Note: the PDK is modified. The flow below ran on IHP SG13G2 with a modified .lib file, in which the cells' delays, pin capacitances and power were randomly rescaled. The results are therefore not those of the original IHP SG13G2. The other PDK files (.lef, .gds, wire RC) are unchanged.

===== src/rtl/systolic_row_engine.sv =====
// One row of N_MACS weight-stationary MAC lanes fed by a skewed activation chain.
// Results are held behind a res_valid/res_ready handshake until accepted.
module systolic_row_engine #(
    parameter int W      = 8,
    parameter int ACC_W  = 16,
    parameter int N_MACS = 4,
    parameter int K_MAX  = 16,
    parameter int KW     = $clog2(K_MAX + 1)
) (
    input  logic                    clk,
    input  logic                    rst,
    input  logic                    start_weight,
    input  logic                    start_compute,
    input  logic                    clear_all,
    input  logic [2:0]              mode,
    input  logic [KW-1:0]           k_len,
    input  logic                    w_in_valid,
    output logic                    w_in_ready,
    input  logic [W-1:0]            w_in_data,
    input  logic                    a_in_valid,
    output logic                    a_in_ready,
    input  logic [W-1:0]            a_in_data,
    output logic [N_MACS*ACC_W-1:0] acc_out,
    output logic [N_MACS-1:0]       valid_out,
    output logic                    res_valid,
    input  logic                    res_ready,
    output logic                    busy
);
    localparam int WCW = (N_MACS > 1) ? $clog2(N_MACS) : 1;

    typedef enum logic [2:0] {
        S_IDLE,
        S_LOAD_W,
        S_COMPUTE,
        S_DRAIN,
        S_RESULT
    } state_e;

    state_e                  state_q, state_d;
    logic [WCW-1:0]          wcnt_q;
    logic [KW-1:0]           cnt_q, keff_q, k_in;
    logic [1:0]              mode_q;
    logic signed [W-1:0]     w_q       [N_MACS];
    logic signed [W-1:0]     ch_data_q [N_MACS];
    logic [N_MACS-1:0]       ch_vld_q, ch_last_q, last_q, valid_q;
    logic signed [ACC_W-1:0] acc_q     [N_MACS];
    logic signed [ACC_W-1:0] acc_d     [N_MACS];
    logic signed [2*W-1:0]   prod      [N_MACS];
    logic signed [ACC_W:0]   sum       [N_MACS];
    logic                    w_acc, a_acc, a_last, start_c, res_acc;

    assign k_in      = (k_len > KW'(K_MAX)) ? KW'(K_MAX) : k_len;
    assign w_acc     = w_in_valid && w_in_ready;
    assign a_acc     = a_in_valid && a_in_ready;
    assign a_last    = a_acc && (cnt_q == keff_q - KW'(1));
    assign start_c   = (state_q == S_IDLE) && !start_weight && start_compute;
    assign res_valid = (state_q == S_RESULT) && (&valid_q);
    assign res_acc   = res_valid && res_ready;
    assign busy      = (state_q != S_IDLE);
    assign valid_out = valid_q;

    always_comb begin
        state_d    = state_q;
        w_in_ready = 1'b0;
        a_in_ready = 1'b0;
        unique case (state_q)
            S_IDLE: begin
                if (start_weight) begin
                    state_d = S_LOAD_W;
                end else if (start_compute) begin
                    state_d = (k_in == '0) ? S_RESULT : S_COMPUTE;
                end
            end
            S_LOAD_W: begin
                w_in_ready = 1'b1;
                if (w_in_valid && wcnt_q == WCW'(N_MACS - 1)) begin
                    state_d = S_IDLE;
                end
            end
            S_COMPUTE: begin
                a_in_ready = (cnt_q < keff_q);
                if (a_last) begin
                    state_d = S_DRAIN;
                end
            end
            S_DRAIN: begin
                if (last_q[N_MACS-1]) begin
                    state_d = S_RESULT;
                end
            end
            S_RESULT: begin
                if (res_acc) begin
                    state_d = S_IDLE;
                end
            end
            default: state_d = S_IDLE;
        endcase
        if (clear_all) begin
            state_d = S_IDLE;
        end
    end

    // One guard bit above ACC_W detects overflow for the saturating mode.
    always_comb begin
        for (int i = 0; i < N_MACS; i++) begin
            prod[i] = (2*W)'(w_q[i]) * (2*W)'(ch_data_q[i]);
            sum[i]  = (ACC_W+1)'(acc_q[i]) + (ACC_W+1)'(prod[i]);
            acc_d[i] = sum[i][ACC_W-1:0];
            if (mode_q[0] && (sum[i][ACC_W] != sum[i][ACC_W-1])) begin
                acc_d[i] = sum[i][ACC_W] ? {1'b1, {(ACC_W-1){1'b0}}}
                                         : {1'b0, {(ACC_W-1){1'b1}}};
            end
        end
    end

    always_comb begin
        acc_out = '0;
        for (int i = 0; i < N_MACS; i++) begin
            acc_out[i*ACC_W +: ACC_W] =
                (mode_q[1] && acc_q[i][ACC_W-1]) ? '0 : acc_q[i];
        end
    end

    always_ff @(posedge clk) begin
        if (rst) begin
            state_q   <= S_IDLE;
            wcnt_q    <= '0;
            cnt_q     <= '0;
            keff_q    <= '0;
            mode_q    <= '0;
            ch_vld_q  <= '0;
            ch_last_q <= '0;
            last_q    <= '0;
            valid_q   <= '0;
            for (int i = 0; i < N_MACS; i++) begin
                w_q[i]       <= '0;
                ch_data_q[i] <= '0;
                acc_q[i]     <= '0;
            end
        end else if (clear_all) begin
            state_q   <= S_IDLE;
            wcnt_q    <= '0;
            cnt_q     <= '0;
            ch_vld_q  <= '0;
            ch_last_q <= '0;
            last_q    <= '0;
            valid_q   <= '0;
            for (int i = 0; i < N_MACS; i++) begin
                ch_data_q[i] <= '0;
                acc_q[i]     <= '0;
            end
        end else begin
            state_q <= state_d;
            if (w_acc) begin
                w_q[wcnt_q] <= w_in_data;
                wcnt_q <= (wcnt_q == WCW'(N_MACS - 1)) ? '0 : wcnt_q + WCW'(1);
            end
            ch_data_q[0] <= a_in_data;
            ch_vld_q[0]  <= a_acc;
            ch_last_q[0] <= a_last;
            for (int i = 1; i < N_MACS; i++) begin
                ch_data_q[i] <= ch_data_q[i-1];
                ch_vld_q[i]  <= ch_vld_q[i-1];
                ch_last_q[i] <= ch_last_q[i-1];
            end
            if (a_acc) begin
                cnt_q <= cnt_q + KW'(1);
            end
            // last_q marks the lane whose final update just landed.
            last_q  <= ch_vld_q & ch_last_q;
            valid_q <= valid_q | last_q;
            for (int i = 0; i < N_MACS; i++) begin
                if (ch_vld_q[i]) begin
                    acc_q[i] <= acc_d[i];
                end
            end
            if (start_c) begin
                mode_q <= mode[1:0];
                keff_q <= k_in;
                cnt_q  <= '0;
                if (!mode[2]) begin
                    for (int i = 0; i < N_MACS; i++) begin
                        acc_q[i] <= '0;
                    end
                end
                if (k_in == '0) begin
                    valid_q <= '1;
                end
            end
            if (res_acc) begin
                valid_q <= '0;
            end
        end
    end
endmodule

===== config.mk =====
export PLATFORM = ihp-sg13g2
export DESIGN_NAME = systolic_row_engine
export DESIGN_NICKNAME = d
export VERILOG_FILES = /design/src/rtl/systolic_row_engine.sv
export SDC_FILE = /design/constraint.sdc
export NUM_CORES = 1
export LEC_CHECK = 0
export ABC_CLOCK_PERIOD_IN_PS = 4450
export BUFFER_PORTS_ARGS = -buffer_cell sg13g2_buf_4
export CORE_UTILIZATION = 40
export CTS_CLUSTER_DIAMETER = 150
export DETAILED_ROUTE_END_ITERATION = 12
export HOLD_SLACK_MARGIN = 0.15
export LIB_FILES = /design/modified/sg13g2_stdcell_typ_1p20V_25C.lib
export PLACE_DENSITY_LB_ADDON = 0.08
export RECOVER_POWER = 100
export SETUP_SLACK_MARGIN = 0.4
export SYNTH_ARGS = -nofsm -noshare
export SYNTH_HDL_FRONTEND = slang
export SYNTH_SLANG_ARGS = --single-unit

===== constraint.sdc =====
create_clock -name clk -period 4.45 [get_ports clk]
set_clock_uncertainty 0.05 [all_clocks]
set_input_delay 0.2225 -clock clk [delete_from_list [all_inputs] [get_ports clk]]
set_output_delay 0.2225 -clock clk [all_outputs]
set_load 0.01 [all_outputs]

===== ihp-sg13g2_excerpts/config.mk =====
# Excerpt of ihp-sg13g2/config.mk
# A value set with ?= is a default, which the design's own settings replace.
export DONT_USE_CELLS += \
sg13g2_lgcp_1 \
sg13g2_sighold \
sg13g2_slgcp_1 \
sg13g2_dfrbp_2
export CORE_MARGIN ?= 17.5
export PLACE_DENSITY ?= 0.65
export MIN_ROUTING_LAYER    ?= Metal2
export MAX_ROUTING_LAYER    ?= Metal5

===== ihp-sg13g2_excerpts/tech.lef =====
# Excerpt of ihp-sg13g2/lef/sg13g2_tech.lef
LAYER Metal2
  TYPE ROUTING ;
  DIRECTION VERTICAL ;
  PITCH 0.48 ;
  WIDTH 0.20 ;
END Metal2
LAYER Metal3
  TYPE ROUTING ;
  DIRECTION HORIZONTAL ;
  PITCH 0.42 ;
  WIDTH 0.20 ;
END Metal3
LAYER Metal4
  TYPE ROUTING ;
  DIRECTION VERTICAL ;
  PITCH 0.48 ;
  WIDTH 0.20 ;
END Metal4
LAYER Metal5
  TYPE ROUTING ;
  DIRECTION HORIZONTAL ;
  PITCH 0.42 ;
  WIDTH 0.20 ;
END Metal5
# Excerpt of ihp-sg13g2/lef/sg13g2_stdcell.lef
SITE CoreSite
  CLASS CORE ;
  SIZE 0.48 BY 3.78 ;
END CoreSite

===== ihp-sg13g2_excerpts/setRC.tcl =====
# Excerpt of ihp-sg13g2/setRC.tcl
# kohm/um and pF/um, for estimates until the routed wires are extracted.
set_layer_rc -layer Metal2 -resistance 2.53519E-03 -capacitance 1.69121E-04
set_layer_rc -layer Metal3 -resistance 1.54329E-03 -capacitance 1.82832E-04
set_layer_rc -layer Metal4 -resistance 6.31424E-04 -capacitance 1.66454E-04
set_layer_rc -layer Metal5 -resistance 6.84051E-04 -capacitance 8.57431E-05
set_wire_rc -signal -resistance 2.07259E-03 -capacitance 1.73072E-04
set_wire_rc -clock -resistance 2.48603E-03 -capacitance 1.44812E-04

===== ihp-sg13g2_excerpts/modified/cells.lib =====
/* modified .lib: these are not the original PDK's values */
/* An excerpt, not the whole library; the values are the modified ones that the flow read. Cells:
   for some kinds of gate, the type with the most instances after synthesis (run 1). It also covers
   part of the worst setup path after synthesis (run 1). Some of that path's arcs have their delay
   table, with only the index points near the path's slews and loads. Where several tables fit an
   arc's edges, the slowest sets its delay; tables that set no delay on this path are left out. The
   other tables are samples, cut to their first index points. Other cells, attributes and tables are
   omitted. */
/* /design/modified/sg13g2_stdcell_typ_1p20V_25C.lib (modified) */
library (sg13g2_stdcell_typ_1p20V_25C) {
  delay_model : table_lookup;
  capacitive_load_unit (1,pf);
  leakage_power_unit : "1pW";
  time_unit : "1ns";
  voltage_unit : "1V";
  nom_voltage : 1.2;
  power_lut_template (POWER_7x7ds1) {
    variable_1 : input_transition_time;
    variable_2 : total_output_net_capacitance;
  }
  lu_table_template (TIMING_DELAY_7x7ds1) {
    variable_1 : input_net_transition;
    variable_2 : total_output_net_capacitance;
  }
  power_lut_template (passive_POWER_7x1ds1) {
    variable_1 : input_transition_time;
  }
  cell (sg13g2_a21oi_1) {
    area : 9.072;
    cell_leakage_power : 83.5682;
    pin (Y) {
      direction : "output";
      function : "!((A1*A2)+B1)";
      max_capacitance : 0.3;
    }
    pin (A1) {
      direction : "input";
      capacitance : 0.00283308;
    }
    pin (A2) {
      direction : "input";
      capacitance : 0.00286652;
    }
    pin (B1) {
      direction : "input";
      capacitance : 0.00270559;
    }
  }
  cell (sg13g2_a221oi_1) {
    area : 14.5152;
    pin (Y) {
      direction : "output";
      function : "!((A1*A2)+(B1*B2)+C1)";
      max_capacitance : 0.3;
      timing () {
        related_pin : "B1";
        timing_sense : negative_unate;
        timing_type : combinational;
        when : "(A1 * !A2 * B2 * !C1)";
        cell_rise (TIMING_DELAY_7x7ds1) {
          index_1 ("0.0186, 0.0966");
          index_2 ("0.001, 0.0234");
          values ( \
            "0.0944812, 0.29327", \
            "0.120884, 0.32269" \
          );
        }
      }
    }
    pin (A1) {
      direction : "input";
      capacitance : 0.00278856;
    }
    pin (A2) {
      direction : "input";
      capacitance : 0.00282232;
    }
    pin (B1) {
      direction : "input";
      capacitance : 0.00274906;
    }
    pin (B2) {
      direction : "input";
      capacitance : 0.00283935;
    }
    pin (C1) {
      direction : "input";
      capacitance : 0.00268455;
    }
  }
  cell (sg13g2_and2_1) {
    area : 9.072;
    cell_leakage_power : 114.216;
    pin (X) {
      direction : "output";
      function : "(A*B)";
      max_capacitance : 0.3;
      timing () {
        related_pin : "B";
        timing_sense : positive_unate;
        timing_type : combinational;
        cell_rise (TIMING_DELAY_7x7ds1) {
          index_1 ("0.0186, 0.0966, 0.174");
          index_2 ("0.001, 0.0234");
          values ( \
            "0.123304, 0.24309", \
            "0.177101, 0.29826", \
            "0.213776, 0.337021" \
          );
        }
      }
    }
    pin (A) {
      direction : "input";
      capacitance : 0.00259341;
    }
    pin (B) {
      direction : "input";
      capacitance : 0.00258684;
    }
  }
  cell (sg13g2_buf_1) {
    area : 7.2576;
    cell_leakage_power : 71.7061;
    pin (X) {
      direction : "output";
      function : "A";
      max_capacitance : 0.3;
    }
    pin (A) {
      direction : "input";
      capacitance : 0.00185598;
    }
  }
  cell (sg13g2_buf_8) {
    area : 23.5872;
    pin (X) {
      direction : "output";
      function : "A";
      max_capacitance : 2.4;
      timing () {
        related_pin : "A";
        timing_sense : positive_unate;
        timing_type : combinational;
        cell_rise (TIMING_DELAY_7x7ds1) {
          index_1 ("0.0966, 0.174, 0.3294");
          index_2 ("0.001, 0.1872, 0.312");
          values ( \
            "0.10211, 0.182788, 0.23044", \
            "0.128921, 0.211739, 0.259289", \
            "0.16769, 0.255373, 0.302538" \
          );
        }
      }
    }
    pin (A) {
      direction : "input";
      capacitance : 0.00702394;
    }
  }
  cell (sg13g2_dfrbpq_1) {
    area : 48.9888;
    cell_leakage_power : 393.097;
    pin (Q) {
      direction : "output";
      function : "IQ";
      max_capacitance : 0.3;
      timing () {
        related_pin : "CLK";
        timing_sense : non_unate;
        timing_type : rising_edge;
        cell_rise (TIMING_DELAY_7x7ds1) {
          index_1 ("0.0186, 0.0966");
          index_2 ("0.001, 0.0234");
          values ( \
            "0.178196, 0.252574", \
            "0.221027, 0.29606" \
          );
        }
      }
    }
    pin (CLK) {
      direction : "input";
      capacitance : 0.00285277;
      internal_power () {
        rise_power (passive_POWER_7x1ds1) {
          index_1 ("0.0186, 0.0966");
          values ( \
            "0.00983165, 0.00948784" \
          );
        }
      }
    }
    pin (D) {
      direction : "input";
      capacitance : 0.00146221;
    }
    pin (RESET_B) {
      direction : "input";
      capacitance : 0.00523926;
    }
    ff (IQ,IQN) {
      clear : "RESET_B'";
      clocked_on : "CLK";
      next_state : "D";
    }
  }
  cell (sg13g2_inv_1) {
    area : 5.4432;
    cell_leakage_power : 34.6518;
    pin (Y) {
      direction : "output";
      function : "!(A)";
      max_capacitance : 0.3;
      timing () {
        related_pin : "A";
        timing_sense : negative_unate;
        timing_type : combinational;
        cell_rise (TIMING_DELAY_7x7ds1) {
          index_1 ("0.0186, 0.0966");
          index_2 ("0.001, 0.0234");
          values ( \
            "0.0213873, 0.0882928", \
            "0.0414267, 0.132474" \
          );
        }
      }
    }
    pin (A) {
      direction : "input";
      capacitance : 0.00355564;
    }
  }
  cell (sg13g2_mux2_1) {
    area : 18.144;
    cell_leakage_power : 155.194;
    pin (X) {
      direction : "output";
      function : "(!S*A0)+(S*A1)";
      max_capacitance : 0.3;
      timing () {
        related_pin : "A0";
        timing_sense : positive_unate;
        timing_type : combinational;
        cell_rise (TIMING_DELAY_7x7ds1) {
          index_1 ("0.0186, 0.0966");
          index_2 ("0.001, 0.0234");
          values ( \
            "0.0863164, 0.163473", \
            "0.125117, 0.202637" \
          );
        }
      }
    }
    pin (A0) {
      direction : "input";
      capacitance : 0.00255811;
    }
    pin (A1) {
      direction : "input";
      capacitance : 0.00265384;
    }
    pin (S) {
      direction : "input";
      capacitance : 0.00464629;
    }
  }
  cell (sg13g2_nand2_1) {
    area : 7.2576;
    cell_leakage_power : 36.5605;
    pin (Y) {
      direction : "output";
      function : "!(A*B)";
      max_capacitance : 0.3;
      timing () {
        related_pin : "B";
        timing_sense : negative_unate;
        timing_type : combinational;
        cell_fall (TIMING_DELAY_7x7ds1) {
          index_1 ("0.0186, 0.0966");
          index_2 ("0.001, 0.0234, 0.039");
          values ( \
            "0.0399694, 0.14612, 0.218719", \
            "0.0680516, 0.188168, 0.261662" \
          );
        }
      }
      internal_power () {
        related_pin : "B";
        rise_power (POWER_7x7ds1) {
          index_1 ("0.0186, 0.0966, 0.174");
          index_2 ("0.001, 0.0234");
          values ( \
            "0.0015537, 0.00167122", \
            "0.00143219, 0.00156279", \
            "0.00152486, 0.00151367" \
          );
        }
      }
    }
    pin (A) {
      direction : "input";
      capacitance : 0.00303023;
    }
    pin (B) {
      direction : "input";
      capacitance : 0.00312703;
    }
  }
  cell (sg13g2_nor2_1) {
    area : 7.2576;
    cell_leakage_power : 49.7541;
    pin (Y) {
      direction : "output";
      function : "!(A+B)";
      max_capacitance : 0.3;
    }
    pin (A) {
      direction : "input";
      capacitance : 0.00270621;
    }
    pin (B) {
      direction : "input";
      capacitance : 0.00259796;
    }
  }
  cell (sg13g2_nor3_1) {
    area : 9.072;
    pin (Y) {
      direction : "output";
      function : "!(A+B+C)";
      max_capacitance : 0.3;
      timing () {
        related_pin : "A";
        timing_sense : negative_unate;
        timing_type : combinational;
        cell_fall (TIMING_DELAY_7x7ds1) {
          index_1 ("0.0966, 0.174, 0.3294");
          index_2 ("0.001, 0.0234, 0.039");
          values ( \
            "0.0654963, 0.139497, 0.179244", \
            "0.0860046, 0.179581, 0.225722", \
            "0.114156, 0.240528, 0.298779" \
          );
        }
      }
    }
    pin (A) {
      direction : "input";
      capacitance : 0.00267977;
    }
    pin (B) {
      direction : "input";
      capacitance : 0.00268981;
    }
    pin (C) {
      direction : "input";
      capacitance : 0.0025799;
    }
  }
  cell (sg13g2_o21ai_1) {
    area : 9.072;
    cell_leakage_power : 51.9224;
    pin (Y) {
      direction : "output";
      function : "!((A1+A2)*B1)";
      max_capacitance : 0.3;
      timing () {
        related_pin : "A1";
        timing_sense : negative_unate;
        timing_type : combinational;
        cell_rise (TIMING_DELAY_7x7ds1) {
          index_1 ("0.0186, 0.0966, 0.174");
          index_2 ("0.001, 0.0234");
          values ( \
            "0.0688467, 0.230336", \
            "0.0982087, 0.263713", \
            "0.117301, 0.292278" \
          );
        }
      }
    }
    pin (A1) {
      direction : "input";
      capacitance : 0.00340527;
    }
    pin (A2) {
      direction : "input";
      capacitance : 0.00337401;
    }
    pin (B1) {
      direction : "input";
      capacitance : 0.00324173;
    }
  }
  cell (sg13g2_or2_1) {
    area : 9.072;
    cell_leakage_power : 56.2985;
    pin (X) {
      direction : "output";
      function : "(A+B)";
      max_capacitance : 0.3;
    }
    pin (A) {
      direction : "input";
      capacitance : 0.00278969;
    }
    pin (B) {
      direction : "input";
      capacitance : 0.00259575;
    }
  }
  cell (sg13g2_or4_1) {
    area : 14.5152;
    pin (X) {
      direction : "output";
      function : "(A+B+C+D)";
      max_capacitance : 0.3;
      timing () {
        related_pin : "A";
        timing_sense : positive_unate;
        timing_type : combinational;
        cell_fall (TIMING_DELAY_7x7ds1) {
          index_1 ("0.0186, 0.0966");
          index_2 ("0.001, 0.0234");
          values ( \
            "0.247812, 0.363478", \
            "0.282638, 0.398276" \
          );
        }
      }
    }
    pin (A) {
      direction : "input";
      capacitance : 0.00292427;
    }
    pin (B) {
      direction : "input";
      capacitance : 0.00282178;
    }
    pin (C) {
      direction : "input";
      capacitance : 0.00278476;
    }
    pin (D) {
      direction : "input";
      capacitance : 0.00269199;
    }
  }
  cell (sg13g2_tiehi) {
    area : 7.2576;
    cell_leakage_power : 27.2911;
    pin (L_HI) {
      direction : "output";
      function : "1";
    }
  }
  cell (sg13g2_xnor2_1) {
    area : 14.5152;
    cell_leakage_power : 130.494;
    pin (Y) {
      direction : "output";
      function : "!(A^B)";
      max_capacitance : 0.3;
      internal_power () {
        related_pin : "B";
        rise_power (POWER_7x7ds1) {
          index_1 ("0.0186, 0.0966, 0.174");
          index_2 ("0.001, 0.0234");
          values ( \
            "0.00612509, 0.00609963", \
            "0.00586545, 0.00598684", \
            "0.00586975, 0.00599758" \
          );
        }
      }
    }
    pin (A) {
      direction : "input";
      capacitance : 0.00713967;
    }
    pin (B) {
      direction : "input";
      capacitance : 0.00646215;
    }
  }
  cell (sg13g2_xor2_1) {
    area : 14.5152;
    pin (X) {
      direction : "output";
      function : "(A^B)";
      max_capacitance : 0.3;
      timing () {
        related_pin : "B";
        timing_sense : positive_unate;
        timing_type : combinational;
        when : "!A";
        cell_rise (TIMING_DELAY_7x7ds1) {
          index_1 ("0.0966, 0.174, 0.3294");
          index_2 ("0.001, 0.0234");
          values ( \
            "0.139091, 0.310255", \
            "0.166983, 0.338247", \
            "0.208164, 0.379849" \
          );
        }
      }
    }
    pin (A) {
      direction : "input";
      capacitance : 0.00729649;
    }
    pin (B) {
      direction : "input";
      capacitance : 0.00652222;
    }
  }
}

# results with the modified .lib
# Cells and area after synthesis (run 1), for the excerpt's cell types

Cells by type:

| cell type                     | count | area of all instances (um^2) |
|---|---|---|
| nand2_1                       | 521   | 3781.2 |
| xnor2_1                       | 460   | 6677.0 |
| o21ai_1                       | 393   | 3565.3 |
| buf_1                         | 364   | 2641.8 |
| nor2_1                        | 304   | 2206.3 |
| a21oi_1                       | 284   | 2576.4 |
| and2_1                        | 175   | 1587.6 |
| dfrbpq_1                      | 161   | 7887.2 |
| xor2_1                        | 130   | 1887.0 |
| inv_1                         | 110   | 598.8 |
| nor3_1                        | 89    | 807.4 |
| or2_1                         | 60    | 544.3 |
| a221oi_1                      | 57    | 827.4 |
| mux2_1                        | 51    | 925.3 |
| buf_8                         | 20    | 471.7 |
| or4_1                         | 3     | 43.5 |
| tiehi                         | 1     | 7.3 |
| types not in the excerpt (18) | 836   | 8864.5 |
| total                         | 4019  | 45900.0 |

# Slew, load and delay along the worst setup path after synthesis (run 1)

Ideal clock, no wire load.

Path type: register to register
Launch clock arrival: 0.0000 ns

Arc by arc:

| cell type      | arc    | transitions | slew at the input (ns) | load (pF) | arc delay (ns) |
|---|---|---|---|---|---|
| dfrbpq_1       | CLK->Q | rise->rise  | 0.0000                 | 0.0032    | 0.1752 |
| buf_4          | A->X   | rise->rise  | 0.0290                 | 0.0240    | 0.1039 |
| nand2_1        | B->Y   | rise->fall  | 0.0451                 | 0.0146    | 0.1168 |
| and2_1         | B->X   | fall->fall  | 0.1093                 | 0.0018    | 0.1799 |
| buf_1          | A->X   | fall->fall  | 0.0354                 | 0.0087    | 0.0860 |
| o21ai_1        | A1->Y  | fall->rise  | 0.0407                 | 0.0110    | 0.1502 |
| xor2_1         | B->X   | rise->rise  | 0.1518                 | 0.0131    | 0.2516 |
| xor2_1         | B->X   | rise->rise  | 0.1895                 | 0.0055    | 0.2054 |
| a21oi_1        | A1->Y  | rise->fall  | 0.1264                 | 0.0025    | 0.0827 |
| or2_1          | B->X   | fall->fall  | 0.0550                 | 0.0018    | 0.1374 |
| buf_1          | A->X   | fall->fall  | 0.0336                 | 0.0191    | 0.1132 |
| xnor2_1        | A->Y   | fall->rise  | 0.0735                 | 0.0066    | 0.1412 |
| [2 not listed] | -      | -           | -                      | -         | - |
| nor3_1         | A->Y   | rise->fall  | 0.2169                 | 0.0029    | 0.1025 |
| or4_1          | A->X   | fall->fall  | 0.0677                 | 0.0090    | 0.3112 |
| a21o_1         | A2->X  | fall->fall  | 0.0816                 | 0.0029    | 0.1300 |
| buf_4          | A->X   | fall->fall  | 0.0275                 | 0.0162    | 0.0842 |
| a22oi_1        | A1->Y  | fall->rise  | 0.0302                 | 0.0071    | 0.0936 |
| buf_8          | A->X   | rise->rise  | 0.1115                 | 0.0172    | 0.1143 |
| xnor2_1        | A->Y   | rise->rise  | 0.0289                 | 0.0026    | 0.1074 |
| and2_1         | B->X   | rise->rise  | 0.1224                 | 0.0032    | 0.2011 |
| buf_4          | A->X   | rise->rise  | 0.0513                 | 0.0220    | 0.1151 |
| nor2_2         | B->Y   | rise->fall  | 0.0439                 | 0.0069    | 0.0388 |
| buf_8          | A->X   | fall->fall  | 0.0418                 | 0.0256    | 0.0902 |
| a221oi_1       | B1->Y  | fall->rise  | 0.0282                 | 0.0014    | 0.1018 |

Arrival time: 3.6614 ns
Data required time: 4.2427 ns
Slack: 0.5813 ns

# results with the modified .lib
==> flow_summary.json, run 1 <==
{
  "status": "finished, violations left",
  "violations": "max-fanout violations",
  "crit_path_start": "ch_data_q[2][2]",
  "worst_r2r_startpoint": "ch_data_q[2][2]",
  "vias": 26616,
  "grt_max_degree": 17,
  "drt.antenna.violating_nets": 0,
  "min_path_type": "in2reg",
  "layout.cells.non_filler": 4540,
  "hold_viol_final": 0,
  "cp.arrival_ps": 4050,
  "drv_slew": 0,
  "syn_area_per_cell_um2": 11.42,
  "grt_pass1_vias": 25127,
  "p_leak_nw": 1991,
  "drc": 0,
  "post_drt_wl_per_cell_um": 23.40,
  "synthTopCellsByCount": "521 x nand2_1, 460 x xnor2_1, 393 x o21ai_1",
  "rows": 89,
  "fillers": 7467,
  "clockRootBuffer": "buf_16",
  "clkTransAtPathRegs_ps": 30,
  "cp.required_ps": 4590,
  "grt_util_all_layers": 0.09521,
  "fin_crit_sh": 0.8798,
  "synth.most_common_cell": "nand2_1",
  "dr.pass1.iters": 7,
  "worstSetupPathType": "reg2reg",
  "cts_tree": "built",
  "drt_iter0_drc": 1224,
  "maxCapViolations": 0,
  "drv_fanout": 1,
  "syn2layout_area_growth_pct": 15.10,
  "routabilityCongestion": 0.4772,
  "ys_top_cells_by_area": "dfrbpq_1 17%, xnor2_1 15%, nand2_1 8.2%",
  "power.density_mw_per_mm2": 80.52,
  "die_area_mm2": 0.1397,
  "fin_crit_ps": 3915,
  "core_mm2": 0.1138,
  "cp_max_fo": 8,
  "max_freq_ghz": 0.2554,
  "ys_seq_area_frac": 0.1718,
  "ys.flop_type": "dfrbpq_1",
  "setup_viol": 0,
  "start_kind": "flop",
  "synth_area_mm2": 0.04590,
  "vias_per_cell": 5.863,
  "wl_um": 106200,
  "grt.overflow.total": 0,
  "finish.utilization": 0.4641,
  "port_buffers": 103,
  "die_width_um": 373.8,
  "post_route_cells_drive_above_1_share": 0.08987,
  "n_antenna_cell": 0,
  "design_area_mm2": 0.05284,
  "synth_top_area_frac": 0.1718,
  "peakVddDrop_mv": 7.458,
  "hpwl_um": 83880,
  "rsz0062_at_grt": "true",
  "tap_cells": 0,
  "multi_input_area_mm2": 0.03304,
  "ys_types": 35,
  "synth_largest_area_cell": "dfrbpq_1",
  "ios": 104,
  "place_area_mm2": 0.04647,
  "layout.nets": 4573,
  "slew_headroom": 0.7770,
  "yosysWarnings": 1,
  "grt_pass1_wl_um": 160700,
  "htreeDepth": 5,
  "clock_path_buffers": 3,
  "cts_buffers": 49,
  "die_y_um": 373.8,
  "initial_utilization": 0.4032,
  "worstSetupEndpointType": "flop",
  "synthCells": 4019,
  "setup_tns_ps": 0,
  "placedCellCount": 4106,
  "cts_sinks": 161,
  "antenna_found_initial": 3,
  "hold_start": "clear_all",
  "clock_latency_ps": 340,
  "worst_pin_slew_ps": 559.0,
  "seqCellArea_mm2": 0.007962,
  "ys_ff_latch": 161
}
[per-layer routing]
metal / routed length, um / GRT usage / up-vias
Metal1: - / - / 14201
Metal3: 46660 / 0.1561 / 476
Metal4: 2948 / 0.0003305 / 0
Metal5: 0 / 0 / -
Metal2: 56610 / 0.2307 / 11939
[worst paths after layout]
check | end | cells after the start | slack (ps)
setup / recovery | acc_q[2][11] | 20 | 530
hold / removal | keff_q[2] | 4 | 220
setup reg to reg | acc_q[2][11] | 20 | 530
hold reg to reg | ch_last_q[1] | 1 | 290
[what timing repair did]
action	in CTS	in global routing
resized for setup	26	241
cloned	0	0
pin swaps	62	240
endpoints found under the setup margin	62	63
setup buffers	80	269
hold endpoints to repair	54	1
hold buffers	34	1
[kinds of logic (layout without fill, tap and decap cells)]
logic type,Yosys count,in the layout,share of synthesized area
simple gates,1642,1642,0.3027
compound gates,938,938,0.2038
buf+inv,636,997,0.1148
xor+xnor,590,590,0.1866
flops,161,161,0.1718
mux,51,51,0.02016
other cells,1,161,0.0001581
[power breakdown]
group / switching [W] / internal (W) / total (W)
clock network: 0.000598 / 0.00167 / 0.00227
registers: 0.00000988 / 0.00176 / 0.00177
logic: 0.000135 / 0.0000868 / 0.000222
total: 0.000742 / 0.00351 / 0.00425
[state kept, by name (all words and copies together), names as in the netlist, 3 cells and up]
signal and flops:
acc_q 64, ch_data_q 32, w_q 32, cnt_q 5, keff_q 5, ch_last_q 4
ch_vld_q 4, last_q 4, valid_out 4, state_q 3
[worst max-delay path, cell delays in order (launching register included)]
cell and delay (ps):
dfrbpq_2 290, buf_8 140, nand2_1 100, xnor2_1 170, xnor2_1 180, xor2_1 270
xor2_1 230, xnor2_1 160, buf_2 140, a21oi_1 70, o21ai_1 130, and2_1 310
a221oi_1 120, nor4_1 310, o21ai_1 170, nand4_1 130, or2_1 130, and3_1 230
and2_2 300, a221oi_1 70, nor2_1 80
[area by class of cell]
cell class | instances | area share
clock buffers | 50 | 0.04234
inverters | 112 | 0.01174
multi-input cells | 3221 | 0.6254
flip-flops and latches | 161 | 0.1507
tie cells | 161 | 0.02212
repair buffers | 835 | 0.1477
[cells in the final DEF (no fill, tap or decap), types with 13 or more instances in the layout]
master and instances:
buf_1 514, nand2_1 499, xnor2_1 460, o21ai_1 393, nor2_1 296, a21oi_1 268
and2_1 166, tiehi 161, buf_2 151, xor2_1 130, dfrbpq_1 120, nand2b_1 113
a22oi_1 113, inv_1 106, nand3_1 105, nor2b_1 104, a21o_1 87, nor3_1 81
dlygate4sd2_1 62, or2_1 60, a221oi_1 57, buf_4 55, nand4_1 54, mux2_1 50
buf_16 49, dfrbpq_2 41, dlygate4sd3_1 35, nand2_2 30, nand3b_1 28, and3_1 26
nor4_1 21, buf_8 19, a21oi_2 18, or3_1 13
[metrics by stage]
step,setup WS [ps],power [W],hold slack [ps]
after global placement,78.80,0.001968,287.8
after detailed placement,27.38,0.001968,292.7
final,534.7,0.004254,224.5
after floorplan,581.3,0.001907,273.1
after CTS,384.9,0.004275,150.9
after global routing,176.4,0.004394,149.4
Note: power is estimated with default switching activity, not from simulation.
==> run 2: changes to the inputs <==
Settings changed: PLACE_DENSITY set to 0.59, PLACE_DENSITY_LB_ADDON 0.08 to not set.
# results with the modified .lib
==> run 2 against run 1 <==
  * The run still ends with max-fanout violations unresolved
  * Critical path type unchanged
  * Utilization down 0.057 points
  * Clock power about the same
  * Critical path depth up 17
  * Worst hold slack better by 13 ps
  * Sequential power about the same
  * Combinational power about the same
  * Sequential share of layout area about the same
  * Global-route usage down 0.28 points
  * Fmax down 7.1%
  * Via count up 2.2%
  * Largest cell class unchanged
  * Cell count up 0.88%
==> flow_summary.json, run 2 (same netlist as run 1, synthesis figures left out) <==
{
  "p_int_w": 0.003507,
  "finish.utilization": 0.4635,
  "cpPeakStageDelay_ps": 240,
  "min_to": "mode_q[1]",
  "seq_power_share": 0.417,
  "syn2layout_area_growth_pct": 14.96,
  "p_leak_nw": 2005,
  "antenna_found_initial": 2,
  "grt_util_all_layers": 0.09237,
  "rr_endpoint": "acc_q[1][9]",
  "fin_crit_ps": 4215,
  "fin_crit_sh": 0.9472,
  "routabilityCongestion": 0.4810,
  "die_area_mm2": 0.1397,
  "violations": "max-fanout violations",
  "htreeDepth": 5,
  "layout.nets": 4613,
  "worstSetupEndpointType": "flop",
  "cts_sinks": 161,
  "largest_register_ff_count": 64,
  "max_freq_ghz": 0.2373,
  "grt_pass1_vias": 24765,
  "rows": 89,
  "n_antenna_cell": 0,
  "grt_max_degree": 17,
  "p_sw_w": 0.0007256,
  "crit_family": "buffers and inverters",
  "rsz0062_at_grt": "true",
  "ios": 104,
  "peakVddDrop_mv": 2.606,
  "hold_path_depth": 4,
  "reg_top3": "acc_q x64, ch_data_q x32, w_q x32",
  "clockRootBuffer": "buf_16",
  "layout_common_cells": "613 x buf_1, 497 x nand2_1, 460 x xnor2_1",
  "port_buffers": 103,
  "clockPowerShare": 0.531,
  "maxCapViolations": 0,
  "core_mm2": 0.1138,
  "drv_fanout": 1,
  "dr.pass1.iters": 5,
  "worst-path-buf-inv": 24,
  "post_route_cells_drive_above_1_share": 0.08166,
  "min_path_type": "in2reg",
  "clkTransAtPathRegs_ps": 30,
  "cp_max_fo": 6,
  "top_register": "acc_q",
  "die_width_um": 373.8,
  "tap_cells": 0,
  "hpwl_um": 81420,
  "r2r_cells": 37,
  "hold_viol_final": 0,
  "setup_viol": 0,
  "post_drt_wl_per_cell_um": 22.93,
  "die_y_um": 373.8,
  "worst_r2r_startpoint": "ch_data_q[1][6]",
  "drt.antenna.violating_nets": 0,
  "crit_top_cell": "buf_1",
  "cts_buffers": 49,
  "power.share.combinational": 0.052,
  "initial_utilization": 0.4032,
  "cts_tree": "built",
  "status": "finished, violations left",
  "clock_path_buffers": 3,
  "slowest_stage": "dfrbpq_2",
  "cp.required_ps": 4580,
  "power.density_mw_per_mm2": 80.24,
  "hold_start": "clear_all",
  "grt.overflow.total": 0,
  "wl_um": 105000,
  "grt_pass1_wl_um": 156900,
  "worst_pin_slew_ps": 694.8,
  "drc": 0,
  "drt_iter0_drc": 1547,
  "power_w": 0.004234,
  "vias_per_cell": 5.940,
  "vias": 27207,
  "drv_slew": 0,
  "power.share.switching": 0.1714,
  "layout.cells.most_common": "buf_1",
  "clock_latency_ps": 330,
  "worstSetupPathType": "reg2reg",
  "cp.arrival_ps": 4350,
  "slew_headroom": 0.7229,
  "start_kind": "flop",
  "ff2ff_setup_slack_ps": 240,
  "setup_tns_ps": 0
}
[run 2: power groups by stage]
stage | sequential [W] | clock, W | combinational, W
2_1_floorplan | 0.00177 | 0 | 0.000137
3_3_place_gp | 0.00178 | 0 | 0.000186
3_5_place_dp | 0.00178 | 0 | 0.000186
4_1_cts | 0.00177 | 0.00227 | 0.000207
5_1_grt | 0.00177 | 0.00234 | 0.000244
6_report | 0.00177 | 0.00225 | 0.000219
[run 2: final cells by class]
type | instances | area, um^2
clock buffers | 50 | 2237
flip-flops and latches | 161 | 7951
repair buffers | 875 | 7680
tie cells | 161 | 1168
fillers | 7309 | 61070
inverters | 112 | 618.7
multi-input cells | 3221 | 33110
[run 2: routing by layer]
layer   wire length, um  track usage  part of all wire
Metal2            55710       0.2289              0.53
Metal4             4831     0.001052             0.046
Metal5                1            0         0.0000095
Metal3            44470       0.1469              0.42
[run 2: repair_timing]
| action | 4_1_cts | 5_1_grt |
|---|---|---|
| setup buffers | 120 | 295 |
| setup endpoints to repair | 61 | 64 |
| resized for setup | 51 | 210 |
| cloned | 0 | 0 |
| hold buffers | 28 | 0 |
| pin swaps | 84 | 254 |
| hold endpoints to repair | 54 | 0 |
[run 2: how the worst max path moves through the flow]
stage,depth (start not counted),start,slack [ps],end
finish,37,ch_data_q[1][6],240,acc_q[1][9]
global route,37,ch_data_q[1][6],-3,acc_q[1][9]
CTS,21,w_q[3][6],400,acc_q[3][13]
detailed placement,19,w_q[2][3],30,acc_q[2][11]
global placement,19,ch_data_q[1][3],110,acc_q[1][7]
floorplan,25,w_q[1][2],580,acc_q[1][6]
[run 2: stage by stage]
stage / area, um^2 / std cells / setup slack (ps) / hold WS [ps]
4_1_cts: 50100 / 4285 / 400.3 / 159.3
5_1_grt: 52770 / 4580 / -2.755 / 177.1
2_1_floorplan: 47070 / 4179 / 581.3 / 273.1
3_5_place_dp: 46330 / 4087 / 32.26 / 286.6
3_3_place_gp: 46330 / 4087 / 105.0 / 280.5
6_report: 52770 / 4580 / 235.1 / 237.1
[run 2: worst min-delay path, cell delays in order]
cell and delay [ps]:
buf_4 90, nor2_1 120, nand2_1 70, a21oi_1 50
==> run 3: changes to the inputs <==
Settings changed: SETUP_SLACK_MARGIN 0.4 to 0.02.
# results with the modified .lib
==> run 3 against run 2 <==
  * Clock power about the same
  * Sequential cell count unchanged
  * Critical path depth down 16
  * Combinational power down 6%
  * Total power down 0.41%
  * The run still ends with max-fanout violations unresolved
  * Cell count down 6.5%
  * Design area down 5.5%
  * First-iteration DRC count down 19%
  * Critical endpoint is now acc_q[1][7]
==> flow_summary.json, run 3 (same netlist as run 1, synthesis figures left out) <==
{
  "layout.nets": 4314,
  "slew_headroom": 0.7101,
  "tap_cells": 0,
  "p_leak_nw": 2071,
  "design_area_mm2": 0.04989,
  "worst_pin_slew_ps": 727.0,
  "cts_tree": "built",
  "r2r_cells": 21,
  "grt_util_all_layers": 0.09107,
  "hold_viol_final": 0,
  "port_buffers": 103,
  "die_y_um": 373.8,
  "max_freq_ghz": 0.2410,
  "post-place-ws_ps": 32.26,
  "setup_tns_ps": 0,
  "hold_start": "clear_all",
  "power.density_mw_per_mm2": 84.53,
  "reg_top3": "acc_q x64, ch_data_q x32, w_q x32",
  "htreeDepth": 5,
  "clkTransAtPathRegs_ps": 20,
  "power_w": 0.004217,
  "initial_utilization": 0.4032,
  "clock_latency_ps": 330,
  "grt_pass1_vias": 24368,
  "die_width_um": 373.8,
  "syn2layout_area_growth_pct": 8.684,
  "clock_path_buffers": 3,
  "status": "finished, violations left",
  "routabilityCongestion": 0.4810,
  "wl_metal2_um": 53460,
  "maxCapViolations": 0,
  "dr.pass1.iters": 5,
  "cp_max_fo": 8,
  "wl_um": 100300,
  "drc": 0,
  "post_drt_wl_per_cell_um": 23.43,
  "min_to": "mode_q[1]",
  "top_register": "acc_q",
  "hold_path_depth": 4,
  "hpwl_um": 81420,
  "grt_max_degree": 17,
  "rr_endpoint": "acc_q[1][7]",
  "layout_common_cells": "517 x nand2_1, 460 x xnor2_1, 399 x buf_1",
  "worstSetupEndpointType": "flop",
  "rows": 89,
  "layout.cells.most_common": "nand2_1",
  "setup_slack_ps": 301.0,
  "cpPeakStageDelay_ps": 300,
  "violations": "max-fanout violations",
  "peakVddDrop_mv": 2.440,
  "drt.antenna.violating_nets": 0,
  "crit_chain": "buf_4 > nand2_2 > xor2_1 > xnor2_1 > xor2_1 > xor2_1 > a21oi_1 > or2_1 > xnor2_1 > xor2_1 > xnor2_1 > nor3_1 > or4_1 > a21o_2 > a22oi_1 > buf_1 > nor3_1 > o21ai_1 > buf_2 > nand3_1 > a21oi_1",
  "slowest_stage": "or4_1",
  "worstSetupPathType": "reg2reg",
  "setup_viol": 0,
  "vias": 25870,
  "die_area_mm2": 0.1397,
  "place_area_mm2": 0.04633,
  "min_path_type": "in2reg",
  "drt_iter0_drc": 1254,
  "cp.arrival_ps": 4270,
  "route.metal3.wl_um": 43500,
  "clockRootBuffer": "buf_16",
  "core_mm2": 0.1138,
  "start_kind": "flop",
  "crit_top_cell": "xor2_1",
  "antenna_found_initial": 2,
  "layout.cells.non_filler": 4281,
  "drv_fanout": 1,
  "post_route_cells_drive_above_1_share": 0.04555,
  "placedCellCount": 4087,
  "grt.overflow.total": 0,
  "fin_crit_sh": 0.9324,
  "ff2ff_setup_slack_ps": 300,
  "largest_register_ff_count": 64,
  "metal4_length_um": 3346,
  "cp.required_ps": 4570,
  "vias_per_cell": 6.043,
  "drv_slew": 0,
  "ios": 104,
  "cts_buffers": 49,
  "fin_crit_ps": 4149,
  "n_antenna_cell": 0,
  "grt_pass1_wl_um": 154500,
  "cts_sinks": 161,
  "worst_r2r_startpoint": "ch_data_q[1][6]"
}
-- run 3: cell count changes in the layout (fill, tap and decap cells not counted), moves of 20 or more --
cell and change:
buf_2 -62, dfrbpq_2 -29, dfrbpq_1 +29, nand2_1 +20
buf_1 -214, nand2_2 -20
-- run 3: stage by stage --
step             util  hold slack [ps]
6_report       0.4382            231.0
4_1_cts        0.4307            159.3
5_1_grt        0.4382            171.1
2_1_floorplan       -            273.1
3_5_place_dp   0.4069            286.6
3_3_place_gp   0.4069            280.5
-- run 3: per-layer routing --
metal,vias to the layer above,share of wire,global-route usage
Metal1,13699,-,-
Metal2,11604,0.53,0.2244
Metal3,563,0.43,0.1459
Metal4,4,0.033,0.0009013
Metal5,-,0.00018,0
-- run 3: power breakdown --
part	switching, W	internal, W
clock network	0.000580	0.00166
logic	0.000130	0.0000744
registers	0.00000987	0.00176
-- run 3: final cells by class --
cell class              instances  area, um^2
repair buffers                576        5149
flip-flops and latches        161        7898
fillers                      7369       63950
inverters                     112       613.3
tie cells                     161        1168
clock buffers                  50        2237
multi-input cells            3221       32820
-- run 3: worst max-delay path by stage --
stage | startpoint | end | slack, ps | depth (start not counted)
floorplan | w_q[1][2] | acc_q[1][6] | 580 | 25
global placement | ch_data_q[1][3] | acc_q[1][7] | 110 | 19
detailed placement | w_q[2][3] | acc_q[2][11] | 30 | 19
CTS | ch_data_q[1][3] | acc_q[1][7] | 40 | 19
global route | ch_data_q[2][7] | acc_q[2][7] | -30 | 20
finish | ch_data_q[1][6] | acc_q[1][7] | 300 | 21
-- run 3: worst max-delay path: cells and delay by family, from the launching register on --
kind	cells	cell delay (ps)
simple gates	6	920
compound gates	5	720
buf+inv	3	500
flops	1	280
xor+xnor	7	1530
-- run 3: timing repair --
item,in CTS,in global routing
setup endpoints to repair,2,60
cloned,0,0
hold endpoints to repair,54,0
setup buffers,1,115
gates resized for setup,0,48
hold buffers,28,0
pin swaps,1,91
